==> config.mk <==
export PLATFORM = asap7
export DESIGN_NAME = vend_session_controller
export DESIGN_NICKNAME = d
export VERILOG_FILES = /design/src/rtl/vend_pkg.sv /design/src/rtl/coin_inventory.sv /design/src/rtl/vend_session_controller.sv
export SDC_FILE = /design/constraint.sdc
export NUM_CORES = 1
export LEC_CHECK = 0
export ABC_AREA = 1
export ABC_CLOCK_PERIOD_IN_PS = 390
export BUFFER_PORTS_ARGS = -buffer_cell BUFx4_ASAP7_75t_R
export CAP_MARGIN = 10
export CORE_MARGIN = 1
export CORE_UTILIZATION = 40
export CORNER = TC
export CTS_CLUSTER_DIAMETER = 15
export DETAILED_ROUTE_END_ITERATION = 6
export GPL_TIMING_DRIVEN = 0
export PLACE_DENSITY_LB_ADDON = 0.08
export SLEW_MARGIN = 20
export SYNTH_ARGS = -nofsm -noshare
export SYNTH_HDL_FRONTEND = slang
export SYNTH_HIERARCHICAL = 1
export SYNTH_MINIMUM_KEEP_SIZE = 0
export SYNTH_SLANG_ARGS = --single-unit
==> constraint.sdc <==
# times in ps, capacitances in fF
create_clock -name clock -period 390 [get_ports clock]
set_input_delay 78 -clock clock [delete_from_list [all_inputs] [get_ports clock]]
set_output_delay 78 -clock clock [all_outputs]
set_load 0.5 [all_outputs]
==> src/rtl/vend_pkg.sv <==
// Shared types for the vending session controller: coin codes, FSM states, coin helpers.
package vend_pkg;

  typedef enum logic [2:0] {
    CoinNone     = 3'd0,
    CoinCircle   = 3'd1,
    CoinTriangle = 3'd2,
    CoinPentagon = 3'd3
  } coin_t;

  typedef enum logic [2:0] {
    StIdle,
    StCollect,
    StEval,
    StDisp1,
    StDisp2,
    StDone
  } state_t;

  localparam logic [1:0] MaxCount = 2'd3;
  localparam logic [4:0] MaxPaid  = 5'd15;

  function automatic logic [3:0] coin_value(input logic [2:0] code);
    case (code)
      3'd1:    return 4'd1;
      3'd2:    return 4'd3;
      3'd3:    return 4'd5;
      default: return 4'd0;
    endcase
  endfunction

  function automatic logic coin_legal(input logic [2:0] code);
    return (code == 3'd1) || (code == 3'd2) || (code == 3'd3);
  endfunction

endpackage

==> src/rtl/coin_inventory.sv <==
// Coin inventory: three 2-bit saturating counters, increment/decrement selected by coin code.
module coin_inventory
  import vend_pkg::*;
#(
  parameter int unsigned INIT_PENT = 2,
  parameter int unsigned INIT_TRI  = 2,
  parameter int unsigned INIT_CIR  = 2
) (
  input  logic       clock,
  input  logic       reset_L,
  input  logic       inc,
  input  logic [2:0] inc_coin,
  input  logic       dec,
  input  logic [2:0] dec_coin,
  output logic [1:0] pentagons,
  output logic [1:0] triangles,
  output logic [1:0] circles
);

  function automatic logic [1:0] next_count(input logic [1:0] cnt, input logic up,
                                            input logic dn);
    if (up && cnt != MaxCount) return cnt + 2'd1;
    if (dn && cnt != 2'd0) return cnt - 2'd1;
    return cnt;
  endfunction

  always_ff @(posedge clock or negedge reset_L) begin
    if (!reset_L) begin
      pentagons <= 2'(INIT_PENT);
      triangles <= 2'(INIT_TRI);
      circles   <= 2'(INIT_CIR);
    end else begin
      pentagons <= next_count(pentagons, inc && (inc_coin == CoinPentagon),
                              dec && (dec_coin == CoinPentagon));
      triangles <= next_count(triangles, inc && (inc_coin == CoinTriangle),
                              dec && (dec_coin == CoinTriangle));
      circles   <= next_count(circles, inc && (inc_coin == CoinCircle),
                              dec && (dec_coin == CoinCircle));
    end
  end

endmodule

==> src/rtl/vend_session_controller.sv <==
// Vending session FSM around the change-maker datapath: coin collection, evaluation, dispensing.
// Optional idle timeout in COLLECT is enabled with `define VEND_TIMEOUT_EN.
module vend_session_controller
  import vend_pkg::*;
#(
  parameter int unsigned INIT_PENT      = 2,
  parameter int unsigned INIT_TRI       = 2,
  parameter int unsigned INIT_CIR       = 2,
  parameter int unsigned TIMEOUT_CYCLES = 1000
) (
  input  logic       clock,
  input  logic       reset_L,
  input  logic       start,
  input  logic [3:0] Cost,
  input  logic       coin_valid,
  input  logic [2:0] coin_type,
  output logic       coin_ready,
  output logic       coin_reject,
  input  logic       pay_done,
  output logic [3:0] Paid,
  output logic [3:0] CostQ,
  output logic [1:0] Pentagons,
  output logic [1:0] Triangles,
  output logic [1:0] Circles,
  input  logic [2:0] FirstCoin,
  input  logic [2:0] SecondCoin,
  input  logic       ExactAmount,
  input  logic       NotEnoughChange,
  input  logic       CoughUpMore,
  output logic       disp_valid,
  output logic [2:0] disp_coin,
  input  logic       disp_ready,
  output logic       vend,
  output logic       no_change,
  output logic       busy
);

  state_t     state;
  logic [2:0] second_q;
  logic       coin_hs;
  logic       coin_ok;
  logic       reject;
  logic       accept;
  logic       disp_hs;
  logic       timeout_hit;
  logic [4:0] paid_sum;
  logic [1:0] sel_count;

  assign coin_hs  = coin_ready && coin_valid;
  assign coin_ok  = coin_legal(coin_type);
  assign paid_sum = {1'b0, Paid} + {1'b0, coin_value(coin_type)};

  always_comb begin
    sel_count = 2'd0;
    case (coin_type)
      CoinCircle:   sel_count = Circles;
      CoinTriangle: sel_count = Triangles;
      CoinPentagon: sel_count = Pentagons;
      default:      sel_count = 2'd0;
    endcase
  end

  assign reject  = coin_ok && ((paid_sum > MaxPaid) || (sel_count == MaxCount));
  assign accept  = coin_hs && coin_ok && !reject;
  assign disp_hs = disp_valid && disp_ready;

`ifdef VEND_TIMEOUT_EN
  localparam int unsigned TimeoutW = (TIMEOUT_CYCLES > 1) ? $clog2(TIMEOUT_CYCLES) : 1;
  logic [TimeoutW-1:0] idle_cnt;

  // Cleared outside COLLECT so every entry into COLLECT starts a fresh idle window.
  always_ff @(posedge clock or negedge reset_L) begin
    if (!reset_L) begin
      idle_cnt <= '0;
    end else if (state != StCollect || coin_hs) begin
      idle_cnt <= '0;
    end else begin
      idle_cnt <= idle_cnt + 1'b1;
    end
  end

  assign timeout_hit = (state == StCollect) && !coin_hs &&
                       (idle_cnt == TimeoutW'(TIMEOUT_CYCLES - 1));
`else
  logic unused_timeout;
  assign unused_timeout = ^TIMEOUT_CYCLES;
  assign timeout_hit    = 1'b0;
`endif

  coin_inventory #(
    .INIT_PENT(INIT_PENT),
    .INIT_TRI (INIT_TRI),
    .INIT_CIR (INIT_CIR)
  ) u_inventory (
    .clock    (clock),
    .reset_L  (reset_L),
    .inc      (accept),
    .inc_coin (coin_type),
    .dec      (disp_hs),
    .dec_coin (disp_coin),
    .pentagons(Pentagons),
    .triangles(Triangles),
    .circles  (Circles)
  );

  always_ff @(posedge clock or negedge reset_L) begin
    if (!reset_L) begin
      state       <= StIdle;
      Paid        <= 4'd0;
      CostQ       <= 4'd0;
      second_q    <= CoinNone;
      coin_ready  <= 1'b0;
      coin_reject <= 1'b0;
      disp_valid  <= 1'b0;
      disp_coin   <= CoinNone;
      vend        <= 1'b0;
      no_change   <= 1'b0;
      busy        <= 1'b0;
    end else begin
      coin_reject <= 1'b0;
      vend        <= 1'b0;
      no_change   <= 1'b0;
      unique case (state)
        StIdle: begin
          if (start) begin
            CostQ      <= Cost;
            Paid       <= 4'd0;
            coin_ready <= 1'b1;
            busy       <= 1'b1;
            state      <= StCollect;
          end
        end
        StCollect: begin
          if (coin_hs && coin_ok) begin
            if (reject) coin_reject <= 1'b1;
            else        Paid        <= paid_sum[3:0];
          end
          // The coin on a pay_done cycle is counted first; EVAL sees the updated Paid.
          if (pay_done) begin
            coin_ready <= 1'b0;
            state      <= StEval;
          end else if (timeout_hit) begin
            coin_ready <= 1'b0;
            no_change  <= 1'b1;
            state      <= StDone;
          end
        end
        StEval: begin
          if (CoughUpMore) begin
            coin_ready <= 1'b1;
            state      <= StCollect;
          end else if (NotEnoughChange) begin
            no_change <= 1'b1;
            state     <= StDone;
          end else if (ExactAmount || (FirstCoin == CoinNone && SecondCoin == CoinNone)) begin
            vend  <= 1'b1;
            state <= StDone;
          end else begin
            second_q   <= SecondCoin;
            disp_valid <= 1'b1;
            if (FirstCoin != CoinNone) begin
              disp_coin <= FirstCoin;
              state     <= StDisp1;
            end else begin
              disp_coin <= SecondCoin;
              state     <= StDisp2;
            end
          end
        end
        StDisp1: begin
          if (disp_ready) begin
            if (second_q != CoinNone) begin
              disp_coin <= second_q;
              state     <= StDisp2;
            end else begin
              disp_valid <= 1'b0;
              disp_coin  <= CoinNone;
              vend       <= 1'b1;
              state      <= StDone;
            end
          end
        end
        StDisp2: begin
          if (disp_ready) begin
            disp_valid <= 1'b0;
            disp_coin  <= CoinNone;
            vend       <= 1'b1;
            state      <= StDone;
          end
        end
        StDone: begin
          Paid  <= 4'd0;
          busy  <= 1'b0;
          state <= StIdle;
        end
        default: state <= StIdle;
      endcase
    end
  end

endmodule
-- Yosys cells after proc, flatten, opt, wreduce, memory -nomap -nowiden
Cells that the tools add are included.
- register bits after elaboration: 29
- input bits: 22
- output and inout port bits: 23
- logic and storage cells: 167
- add/sub/neg operators: 7
- order comparisons: 1
- eq/ne operators: 26
- multiplexer cells: 70
- bitwise logic cells: 3
- reductions and logical operators: 46
- operator list (operator ; count):
    3-bit two-way mux ; 15
    1-bit two-way mux ; 31
    2-bit != test (second input constant) ; 14
    2-bit two-way mux ; 12
    3-bit by 2-bit equality test with 1-bit output (second input constant) ; 6
    1-bit logical AND ; 18
    3-bit one-hot mux with 3 select lines ; 2
    4-bit AND reduction ; 4
    3-bit one-hot mux with 5 select lines ; 1
    3-bit nonzero test ; 5
    2-bit nonzero test ; 7
    4-bit two-way mux ; 3
    4-bit one-hot mux with 3 select lines ; 1
    3-bit by 1-bit equality test with 1-bit output (second input constant) ; 3
    3-bit zero test ; 3
    1-bit one-hot mux with 3 select lines ; 3
    7-bit AND reduction ; 1
    2-bit by 1-bit adder with 2-bit output (second input constant) ; 3
    3-bit equality test (second input constant) ; 2
    2-bit one-hot mux with 3 select lines ; 1
    6-bit AND reduction ; 1
    2-bit by 1-bit subtractor with 2-bit output (second input constant) ; 3
    4-bit by 4-bit adder with 5-bit output ; 1
    5-bit by 4-bit > comparator with 1-bit output (second input constant) ; 1
    6 further kinds ; 12

-- Logic depth before layout (Yosys ltp)
Gate-level depths: netlist of the first run.
- depth after elaboration: 14
- gate-level depth with buffers: 13
- gate-level depth less buffers: 13

-- By module
The synthesis of the first run kept the hierarchy.
- modules (own cells, without submodules) (module ; instances ; cells an instance ; area each (sq um) ; sequential area each (sq um)):
    vend_session_controller ; 1 ; 200 ; 24.509 ; 8.719
    coin_inventory ; 1 ; 73 ; 8.792 ; 2.274

-- Least setup slack after synthesis of the first run
Ideal clock, no wire load.
- kind: input -> register
- start point: input coin_type[0]
- end point: register u_inventory.circles[0]
- library setup time: 22.5 ps
- data arrival time: 310.3 ps
- required time: 367.5 ps
- slack: 57.1 ps
- stages on the path: 13
- path buffers: 1
- path through: BUFx3 OAI21x1 INVx2 AOI21x1 OAI21x1 NAND2x1 OAI21x1 NOR2x1 AND2x4 NAND2x1 NOR2x1 OAI21x1 NAND2x2
- word-level cells in the longest chain between the ends: 12
- elaborated cells on any way between the ends: 20
- those cells by class: add/sub: 1; order compare: 1; eq/ne: 4; mux: 4; reduce/logical: 10
- RTL lines (what ; line ; text):
    from (decl) ; vend_session_controller.sv:16 ; input logic [2:0] coin_type,
    3-bit by 2-bit equality test with 1-bit output or 3-bit by 1-bit equality test with 1-bit output (tied branches) ; vend_pkg.sv:24, vend_pkg.sv:33, vend_session_controller.sv:55 ;
    3-bit one-hot mux with 3 select lines ; vend_pkg.sv:24 ; case (code)
    4-bit by 4-bit adder with 5-bit output ; vend_session_controller.sv:51 ; assign paid_sum = {1'b0, Paid} + {1'b0, coin_value(coin_type)};
    5-bit by 4-bit > comparator with 1-bit output ; vend_session_controller.sv:63 ; assign reject = coin_ok && ((paid_sum > MaxPaid) || (sel_count == MaxCount));
    1-bit logical OR ; vend_session_controller.sv:63 ;
    1-bit logical AND ; vend_session_controller.sv:63 ;
    1-bit zero test ; vend_session_controller.sv:64 ; assign accept = coin_hs && coin_ok && !reject;
    1-bit logical AND (*) ; vend_session_controller.sv:64 ;
    via accept ; vend_session_controller.sv:43 ; logic accept;
    1-bit logical AND (*) ; coin_inventory.sv:37 ; circles <= next_count(circles, inc && (inc_coin == CoinCircle),
    1-bit logical AND (*) ; coin_inventory.sv:22 ; if (up && cnt != MaxCount) return cnt + 2'd1;
    1-bit two-way mux (*) ; coin_inventory.sv:22 ;
    2-bit two-way mux or 2-bit nonzero test (tied branches) ; n/a ;
    to (signal assigned) ; coin_inventory.sv:31 ; circles <= 2'(INIT_CIR);
    to (signal assigned) ; coin_inventory.sv:37 ;
    to (decl) ; coin_inventory.sv:17 ; output logic [1:0] circles
Mark *: on every way through the listed nets, which the timed path passes. The rest lies on a longest branch.
A chain may end at the register's enable or synchronous reset.

-- Worst setup path in the final report of the first run
Same ends and word-level chain as after synthesis.

==> results.md, run 1 <==
- Status: completed
- Fillers: 489
- Final hold violations: 0
- Period utilisation layout: 0.859
- Critical path endpoint category: flip-flop
- CP Class: in -> reg
- Die Area: 124 um^2
- Core box area: 80.8 um^2
- #FFs+latches synth: 29
- All-Layer GR Usage: 0.0633
- Number of max-cap violations: 0
- Static Leak: 30.7 nW
- Via count of the first global-routing pass: 2,333
- Post-Synthesis Cell Area: 33.3 um^2
- DR vias/cell: 5.64
- Final Util: 0.513
- DP HPWL: 495 um
- Die width: 11.1 um
- Clock Tree Buf Depth: 2
- Asr flop ratio synth: 1.00
- Yosys warns: 33
- Via count: 2,345
- CP most frequent cell: OAI21x1
- Hold Crit Class: in -> async
- Flop pwr share: 0.307
- Crit path DAT: 365 ps
- Clock power share: 0.102
- WP data required: 419 ps
- Unrepaired setup endpoints after global routing: false
- CP peak stage delay: 30 ps
- Slowest stage cell, crit path: AND2x4
- Top cells by count, synth: INVx1, NOR2x1, DFFASRHQNx1
- Share of the synthesized area in the top cell type: 0.330
- Clock latency on the worst-skew pair: 49 ps
- Final Cell Area: 41.5 um^2
- Diodes inserted: 0
- Sequential cell area: 11.0 um^2
- Largest net degree at the start of global routing: 30
- DR DRC count: 0
- Ys flop type: DFFASRHQNx1
- Gr ovfl total: 0
- TritonCTS clock tree: built
- I/O pins: 45
- Post-CTS resize count: 0
- Clk slew on worst S/H paths: 28 ps
- ANT nets after route: 0
- Num Clock Sinks: 29
- Peak supply drop: 2.57 mV
- Placer Congestion: 0.564
- Starting Density: 0.412
- Multi-input gate area: 19.0 um^2
- Sequential fraction of the synthesis area: 0.330
- Pwr Density: 12,400 nW/um^2
- Combinational share of power: 0.591
- Synth unique cells: 31
- Postcts setup bufs: 0
- CTS root buf: BUFx2
- Hold_ws: 35.0 ps
- CP max FO: 7
- R2R depth: 11
- Slew Viols, Final: 0
- Crit-path cells: BUFx4 -> BUFx3 -> OAI21x1 -> INVx2 -> AOI21x1 -> OAI21x1 -> NAND2x1 -> OAI21x1 -> NOR2x1 -> AND2x4 -> NAND2x1 -> NOR2x1 -> OAI21x1 -> NAND2x2
- # rows: 33
- Fraction of layout cells with a size suffix above 1: 0.251
- CTS Buf Count: 5
- Fin nets: 374
- Slew HR: 0.756
- Fin worst setup slack: 54.8 ps
- Die height: 11.1 um
- Pre-CTS WS: 1.44 ps
- PortBufs: 44
- Internal power: 293 uW
- Drt wl/cell: 1.44 um
- Dominant cell type by area after synthesis: DFFASRHQNx1
- Global-route wire length before repair: 1030 um
- Critical path startpoint category: input port
- Sw power: 223 uW
- Area growth syn-to-layout: 24.5%
- DR iter-0 viols: 33
- Most common cell in the netlist: INVx1
- Clock Skews: 4.76 ps
- Fin crit period: 335 ps
- TritonRoute pass-1 iters: 3
- Dpl cell area: 40.9 um^2
- Synth top area cells: DFFASRHQNx1, NOR2x1, NAND3x1, NAND2x1, INVx1
- Hold Buf Count CTS: 0
- Worst-Margin Slew: 78.0 ps
- WL final: 598 um
- Post-Syn Instances: 273
- Switching Fraction: 0.432
- Clock H-tree levels: 2
- Setup_tns: 0 ps
- Setup violators final: 0
- Synth Area per Inst: 0.122 um^2
- F_max: 2980 MHz
==> metrics by stage <==
| step | instances | power (mW) |
|---|---|---|
| finish | 416 | 0.516 |
| global route | 416 | 0.542 |
| CTS | 416 | 0.521 |
| detailed placement | 410 | 0.468 |
| global placement | 410 | 0.468 |
| floorplan | 300 | 0.393 |
==> registers in the layout, summed over array words and instances (netlist names) <==
name	flops
CostQ	4
Paid	4
busy	1
coin_ready	1
coin_reject	1
disp_coin	3
disp_valid	1
no_change	1
second_q	3
state	3
u_inventory/circles	2
u_inventory/pentagons	2
u_inventory/triangles	2
vend	1
==> worst max-delay path: cells and delay by family <==
family                 cells  cell delay [ps]
AOI/OAI and AO/OA          5               88
and+or+nand+nor            6              123
buffers and inverters      3               72
==> cells by family after synthesis <==
family          Yosys count  synth area share
simple gates            116             0.368
buf+inv                  64            0.0976
compound gates           61             0.196
flops                    29             0.330
other cells               2           0.00263
fa+ha+maj                 1           0.00613
==> power groups by stage <==
stage	Combinational, mW	Clock, mW	Sequential, mW
after detailed placement	0.307	0	0.162
final	0.305	0.0526	0.159
after floorplan	0.235	0	0.159
after CTS	0.308	0.0540	0.159
after global placement	0.306	0	0.162
after global routing	0.323	0.0570	0.161
==> area by class of cell <==
| type | count | share of cell area |
|---|---|---|
| Tie cell | 29 | 0.0306 |
| Tap cell | 66 | 0.0464 |
| Clock buffer | 6 | 0.0137 |
| Buffer | 5 | 0.0127 |
| Timing Repair Buffer | 44 | 0.108 |
| Inverter | 59 | 0.0658 |
| Sequential cell | 29 | 0.265 |
| Multi-Input combinational cell | 178 | 0.457 |
==> final timing paths <==
path | start | to | slack, ps
worst min register to register | CostQ[1] | CostQ[1] | 69
max in group asynchronous | reset_L | u_inventory/triangles[1] | 301
worst max-delay path | coin_type[0] | u_inventory/circles[0] | 55
min in group clock | SecondCoin[0] | second_q[0] | 55
worst min-delay path | reset_L | Paid[0] | 35
worst max register to register | Paid[0] | u_inventory/triangles[0] | 60
==> cell usage in the layout (no fill, tap or decap), types with 5 or more instances in the layout <==
master	synthesis	layout
NAND2x2	5	5
OAI21x1	17	17
TIEHIx1	2	29
NOR2x1	31	31
NAND3x1	16	16
DFFASRHQNx1	29	29
AND3x1	19	19
INVx1	51	51
BUFx4	0	44
INVx2	7	7
NAND2x1	27	27
AO21x1	22	22
AOI21x1	6	6
BUFx2	2	7
==> metal layers <==
metal,GRT usage,vias to the layer above,routed length [um]
M6,0,0,0
M4,0.0183,32,24
M7,0,-,0
M1,-,991,-
M5,0.0210,2,27
M3,0.130,74,297
M2,0.138,1246,249
Note: power is estimated with default switching activity, not from simulation.
==> inputs of run 2 (changes only) <==
SYNTH_HIERARCHICAL = default   (was 1)
SYNTH_MINIMUM_KEEP_SIZE = default   (was 0)
==> results.md, run 2 <==
- Yosys warns: 1 (-97%)
- Most frequent cells in the layout: INVx1, BUFx4, DFFASRHQNx1, TIEHIx1, AO21x1
- Area growth syn-to-layout: 28.9%
- Hold Buf Count CTS: 0 (unchanged)
- Number of max-cap violations: 0 (unchanged)
- Diodes inserted: 0 (unchanged)
- Post-CTS resize count: 0 (unchanged)
- WP buf/inv: 1 (-2)
- Post-Synthesis Cell Area: 28.9 um^2 (-13%)
- Largest net degree at the start of global routing: 30 (unchanged)
- Busiest metal layer after global routing: M2
- #FFs+latches synth: 29 (unchanged)
- Share of the synthesized area in the top cell type: 0.381 (+0.0505)
- Postcts setup bufs: 0 (unchanged)
- Placer Congestion: 0.531 (-5.8%)
- Slew Viols, Final: 0 (unchanged)
- Crit-path cells: INVx1 -> NOR2x2 -> NAND2x1 -> NAND2x1 -> AOI21x1 -> AOI21x1 -> NOR2x1 -> AOI21x1
- Period utilisation layout: 0.823 (-0.0367)
- All-Layer GR Usage: 0.0622 (-0.00106)
- WP data required: 423 ps (+4 ps)
- Clock latency on the worst-skew pair: 51 ps (+2 ps)
- Die Area: 110 um^2 (-11%)
- Commonest non-fill, non-tap cell in the layout: INVx1
- CTS root buf: BUFx2
- Hold Crit Class: in -> async
- Setup_tns: 0 ps (unchanged)
- Critical path startpoint category: flip-flop
- WL final: 521 um (-13%)
- CP Class: reg -> reg
- Clock H-tree levels: 2 (unchanged)
- CTS Buf Count: 5 (unchanged)
- Post-synthesis compound-gate area fraction: 0.202 (+0.00671)
- Simple-gate share of the synthesized area: 0.284 (-0.0836)
- ANT nets after route: 0 (unchanged)
- CP most frequent cell: AOI21x1
- Die height: 10.5 um (-5.6%)
- Fin crit period: 321 ps (-14.3 ps)
- Worst-Margin Slew: 78.4 ps (+0.429 ps)
- Synth top area cells: DFFASRHQNx1, INVx1, AO21x1, NAND2x1, NOR2x1
- Post-Syn Instances: 233 (-15%)
- DR iter-0 viols: 31 (-6.1%)
- Static Leak: 26.4 nW (-14%)
- Asr flop ratio synth: 1.00 (unchanged)
- CP peak stage delay: 80 ps (+50 ps)
- Starting Density: 0.410 (-0.00234)
- Clk slew on worst S/H paths: 31 ps (+3 ps)
- Die width: 10.5 um (-5.6%)
- # rows: 31 (-6.1%)
- Critical path endpoint category: flip-flop
- Largest family of logic cells by synthesized area: simple AND/OR/NAND/NOR gates
- Dominant cell type by area after synthesis: DFFASRHQNx1
- Setup violators final: 0 (unchanged)
- Delay-heaviest family, CP: simple AND/OR/NAND/NOR gates
- Clock Tree Buf Depth: 2 (unchanged)
- Clock Skews: 4.62 ps (-0.142 ps)
- Via count: 2,051 (-13%)
- Top flop regs: CostQ x4, Paid x4
- Drt wl/cell: 1.39 um (-3.1%)
- CP max FO: 7 (unchanged)
- Most common cell in the netlist: INVx1
- Core box area: 70.5 um^2 (-13%)
- Final hold violations: 0 (unchanged)
- Num Clock Sinks: 29 (unchanged)
- R2R depth: 8 (-3)
- Status: completed
- Peak supply drop: 2.63 mV (+2.4%)
- Global-route wire length before repair: 882 um (-14%)
- Reg2Reg Launch Point: state[2]
- DR vias/cell: 5.48 (-2.7%)
- Xor-xnor portion of the synthesized cell area: 0.0278 (+0.0278)
- Gr ovfl total: 0 (unchanged)
- M3 usage: 0.125 (-0.00497)
- Slew HR: 0.755 (-0.00134)
- Synth Area per Inst: 0.124 um^2 (+1.6%)
- Sequential fraction of the synthesis area: 0.381 (+0.0505)
- Final Util: 0.528 (+0.0149)
- PortBufs: 43 (-2.3%)
- Flop-to-flop setup slack: 69 ps (+9 ps)
- Fraction of layout cells with a size suffix above 1: 0.250 (-0.00143)
- TritonCTS clock tree: built
- Synth unique cells: 28 (-9.7%)
- WP depth: 8 (-6)
- M4 usage: 0.0195 (+0.00118)
- Slowest stage cell, crit path: DFFASRHQNx1
- Top cells by count, synth: INVx1, DFFASRHQNx1, AO21x1
- F_max: 3120 MHz (+4.5%)
- DR DRC count: 0 (unchanged)
- Crit path DAT: 354 ps (-11 ps)
- RR Endpoint: Paid[2]
- I/O pins: 45 (unchanged)
- Unrepaired setup endpoints after global routing: false
- TritonRoute pass-1 iters: 2 (-1)
- Fin nets: 334 (-11%)
- DP HPWL: 425 um (-14%)
- Ys flop type: DFFASRHQNx1
- Pwr Density: 14,200 nW/um^2 (+14%)
- Adder-Cell Fraction of Synth Area: 0.00707 (+0.000938)
- Via count of the first global-routing pass: 2,045 (-12%)
- GR Layer Usage M2: 0.134 (-0.00450)
run 2: routing by layer:
layer | up-vias | wire length, um | part of all wire
M6 | 0 | 0 | 0
M7 | - | 0 | 0
M1 | 862 | - | -
M4 | 28 | 26 | 0.050
M3 | 66 | 252 | 0.48
M2 | 1095 | 218 | 0.42
M5 | 0 | 23 | 0.044
run 2: cell type report:
class	instances	area, um^2
tie	29	1.27
tap	62	1.81
timing repair buffer	43	4.39
fill	443	33.3
buffer	2	0.219
clock buffer	8	0.919
multi-input combinational	144	15.1
sequential	29	11.0
inverter	57	2.57
run 2: power by group:
part | leakage, nW | internal (mW) | total [mW] | switching (mW)
logic | 20.6 | 0.144 | 0.290 | 0.146
clock network | 1.13 | 0.0407 | 0.0725 | 0.0318
registers | 4.71 | 0.135 | 0.168 | 0.0323
total | 26.4 | 0.320 | 0.530 | 0.210
run 2: worst max-delay path by stage:
stage | from | endpoint | slack, ps
after floorplan | coin_type[0] | Paid[2] | 84
after global placement | coin_type[2] | Paid[2] | 47
after detailed placement | coin_type[2] | Paid[2] | 47
after CTS | state[2] | Paid[2] | 67
after global routing | state[2] | Paid[2] | 55
final | state[2] | Paid[2] | 69
run 2: through the flow:
step                setup slack, ps  cell area, um^2  total power, mW  hold WS [ps]  cells
floorplan                      83.8             30.1            0.381          51.3    261
global placement               46.7             36.3            0.462          57.1    366
detailed placement             46.9             36.3            0.464          58.0    366
CTS                            67.4             37.2            0.535          32.8    374
global route                   55.1             37.2            0.556          29.0    374
finish                         69.1             37.2            0.530          31.7    374
run 2: logic make-up after synthesis:
| logic type | Yosys count |
|---|---|
| adder cells (fa/ha/maj) | 1 |
| buffers and inverters | 59 |
| other | 1 |
| XOR/XNOR | 5 |
| flip-flops | 29 |
| AND/OR/NAND/NOR | 82 |
| AO/OA/AOI/OAI | 56 |
==> inputs of run 3 (changes only) <==
ABC_AREA = 0   (was 1)
ABC_CLOCK_PERIOD_IN_PS = 290   (was 390)
clock period = 290 ps   (was 390 ps; I/O delays follow)
==> results.md, run 3 <==
- Status: completed
- CP peak stage delay: 71 ps (-10 ps)
- Setup violators final: 0 (unchanged)
- Hold_ws: 17.2 ps (-14.5 ps)
- Period utilisation layout: 0.972 (+0.149)
- TritonCTS clock tree: built
- Clock latency on the worst-skew pair: 49 ps (-2 ps)
- Routed wl M3: 294 um (+17%)
- Fin crit period: 282 ps (-39.0 ps)
- Post-Syn Instances: 224 (-3.9%)
- Drt wl/cell: 1.59 um (+14%)
- Fin worst setup slack: 8.13 ps (-61.0 ps)
- Die Area: 110 um^2 (-0.32%)
- Starting Density: 0.408 (-0.00166)
- Worst-Margin Slew: 77.3 ps (-1.04 ps)
- Crit-path cells: INVx3 -> OA211x2 -> OA221x2 -> AOI211x1 -> BUFx3 -> AND5x1 -> AO21x2
- Post-Synthesis Cell Area: 28.8 um^2 (-0.41%)
- Core box area: 70.5 um^2 (unchanged)
- TritonRoute pass-1 iters: 4 (+2)
- Num Clock Sinks: 29 (unchanged)
- Via count of the first global-routing pass: 2,239 (+9.5%)
- Most frequent cells in the layout: BUFx4, INVx1, DFFASRHQNx1, TIEHIx1, AO21x1
- ANT nets after route: 0 (unchanged)
- Final hold violations: 0 (unchanged)
- Via count: 2,311 (+13%)
- Clock H-tree levels: 2 (unchanged)
- CTS root buf: BUFx2
- Hold Crit Class: in -> async
- Slew Viols, Final: 0 (unchanged)
- Asr flop ratio synth: 1.00 (unchanged)
- Final non-filler cell total: 378 (+1.1%)
- Reg2Reg Launch Point: u_inventory.triangles[0]
- Sequential cell area: 11.0 um^2 (unchanged)
- Crit path DAT: 314 ps (-40 ps)
- Largest net degree at the start of global routing: 30 (unchanged)
- Fillers: 436 (-1.6%)
- CTS Buf Count: 5 (unchanged)
- I/O pins: 45 (unchanged)
- CP max FO: 4 (-3)
- M4 wire len: 37 um (+42%)
- DR iter-0 viols: 62 (+100%)
- Slew HR: 0.758 (+0.00324)
- WL final: 600 um (+15%)
- Fraction of layout cells with a size suffix above 1: 0.364 (+0.114)
- Area growth syn-to-layout: 32.2%
- Synth Area per Inst: 0.128 um^2 (+3.6%)
- Static Leak: 28.9 nW (+9.5%)
- Pre-CTS WS: -44.1 ps (-91.0 ps)
- Gr ovfl total: 0 (unchanged)
- Die width: 10.5 um (-0.16%)
- Unrepaired setup endpoints after global routing: true
- Diodes inserted: 0 (unchanged)
- DR DRC count: 0 (unchanged)
- DP HPWL: 477 um (+12%)
- Placed Cells: 357 (-2.5%)
- Ys flop type: DFFASRHQNx1
- M2 Routed Length: 235 um (+7.8%)
- Clock Tree Buf Depth: 2 (unchanged)
- Final Cell Area: 38.0 um^2 (+2.2%)
- Critical path endpoint category: flip-flop
- Clk slew on worst S/H paths: 28 ps (-3 ps)
- All-Layer GR Usage: 0.0707 (+0.00854)
- Global-route wire length before repair: 1010 um (+14%)
- Critical path startpoint category: flip-flop
- Top flop regs: CostQ x4, Paid x4
- Final Util: 0.539 (+0.0116)
- DR vias/cell: 6.11 (+11%)
- Yosys warns: 1 (unchanged)
- Share of the synthesized area in the top cell type: 0.382 (+0.00154)
- F_max: 3550 MHz (+14%)
- Placer Congestion: 0.568 (+7.0%)
- Pwr Density: 16,500 nW/um^2 (+16%)
- RR Endpoint: Paid[0]
- Slowest stage cell, crit path: DFFASRHQNx1
- # rows: 31 (unchanged)
- Crit path launch: u_inventory.triangles[0]
- Setup_tns: 0 ps (unchanged)
- R2R depth: 7 (-1)
- CP Class: reg -> reg
- Die height: 10.5 um (-0.16%)
- Synth top area cells: DFFASRHQNx1, AO21x1, INVx1, OA21x2, NOR2x1
- Most common cell in the netlist: INVx1
- Peak supply drop: 3.22 mV (+23%)
- Power, Total: 628 uW (+19%)
- Dpl cell area: 36.2 um^2 (-0.32%)
- Fin nets: 338 (+1.2%)
- Top cells by count, synth: INVx1, DFFASRHQNx1, AO21x1
- WP data required: 322 ps (-101 ps)
- Dominant cell type by area after synthesis: DFFASRHQNx1
- Multi-input gate area: 15.3 um^2 (+1.7%)
- Sequential fraction of the synthesis area: 0.382 (+0.00154)
- #FFs+latches synth: 29 (unchanged)
- Flop-to-flop setup slack: 8 ps (-61 ps)
- Commonest non-fill, non-tap cell in the layout: BUFx4
- Synth unique cells: 34 (+21%)
- PortBufs: 43 (unchanged)
- Number of max-cap violations: 0 (unchanged)
- Clock Skews: 4.89 ps (+0.270 ps)
## run 3: changes by cell type after synthesis, moves of 6 or more
cell	before	now
OAI21x1	13	3
OA21x2	2	15
NAND2x1	21	13
AOI21x1	9	2
AO21x1	26	20
INVx1	53	38
## run 3: layer usage
metal  global-route usage  vias to the layer above  share of wire
M3                  0.141                      102           0.49
M7                      0                        -              0
M2                  0.152                     1242           0.39
M1                      -                      931              -
M6                      0                        0              0
M4                 0.0224                       36          0.062
M5                 0.0310                        0          0.053
## run 3: layout make-up
type                            count  share of cell area
Clock buffer                        8              0.0153
Sequential cell                    29               0.289
Inverter                           43              0.0517
Buffer                              6              0.0134
Multi-Input combinational cell    145               0.403
Tap cell                           62              0.0475
Tie cell                           29              0.0333
Timing Repair Buffer               56               0.147
## run 3: worst max path at each step
stage	end	slack, ps	cells past startpoint
floorplan	Paid[0]	-10	6
detailed placement	Paid[3]	-44	7
finish	Paid[0]	8	7
global route	Paid[2]	-1	7
CTS	Paid[0]	2	7
global placement	Paid[0]	-43	7
## run 3: what timing repair did
item | 4_1_cts | 5_1_grt
setup buffers | 5 | 8
resized for setup | 0 | 2
pin swaps | 1 | 4
setup endpoints to repair | 8 | 8
hold buffers | 0 | 0
## run 3: cells by family after synthesis
| group | count (synthesis) | share of synthesized area |
|---|---|---|
| AO/OA/AOI/OAI | 67 | 0.272 |
| flip-flops | 29 | 0.382 |
| buffers and inverters | 49 | 0.0862 |
| adder cells (fa/ha/maj) | 1 | 0.00710 |
| other | 1 | 0.00152 |
| XOR/XNOR | 1 | 0.00558 |
| AND/OR/NAND/NOR | 76 | 0.246 |
## run 3: critical path, delay by kind of cell, from the launching register on
family | cells | cell delay, ps
compound gates | 4 | 116
buf+inv | 2 | 39
flops | 1 | 71
simple gates | 1 | 37
## run 3: where the power goes
part	total (mW)	leakage [nW]	switching, mW	internal (mW)
Combinational	0.365	23.6	0.172	0.193
Sequential	0.197	4.78	0.0306	0.167
Clock	0.0653	0.546	0.0377	0.0276
Total	0.628	28.9	0.240	0.388
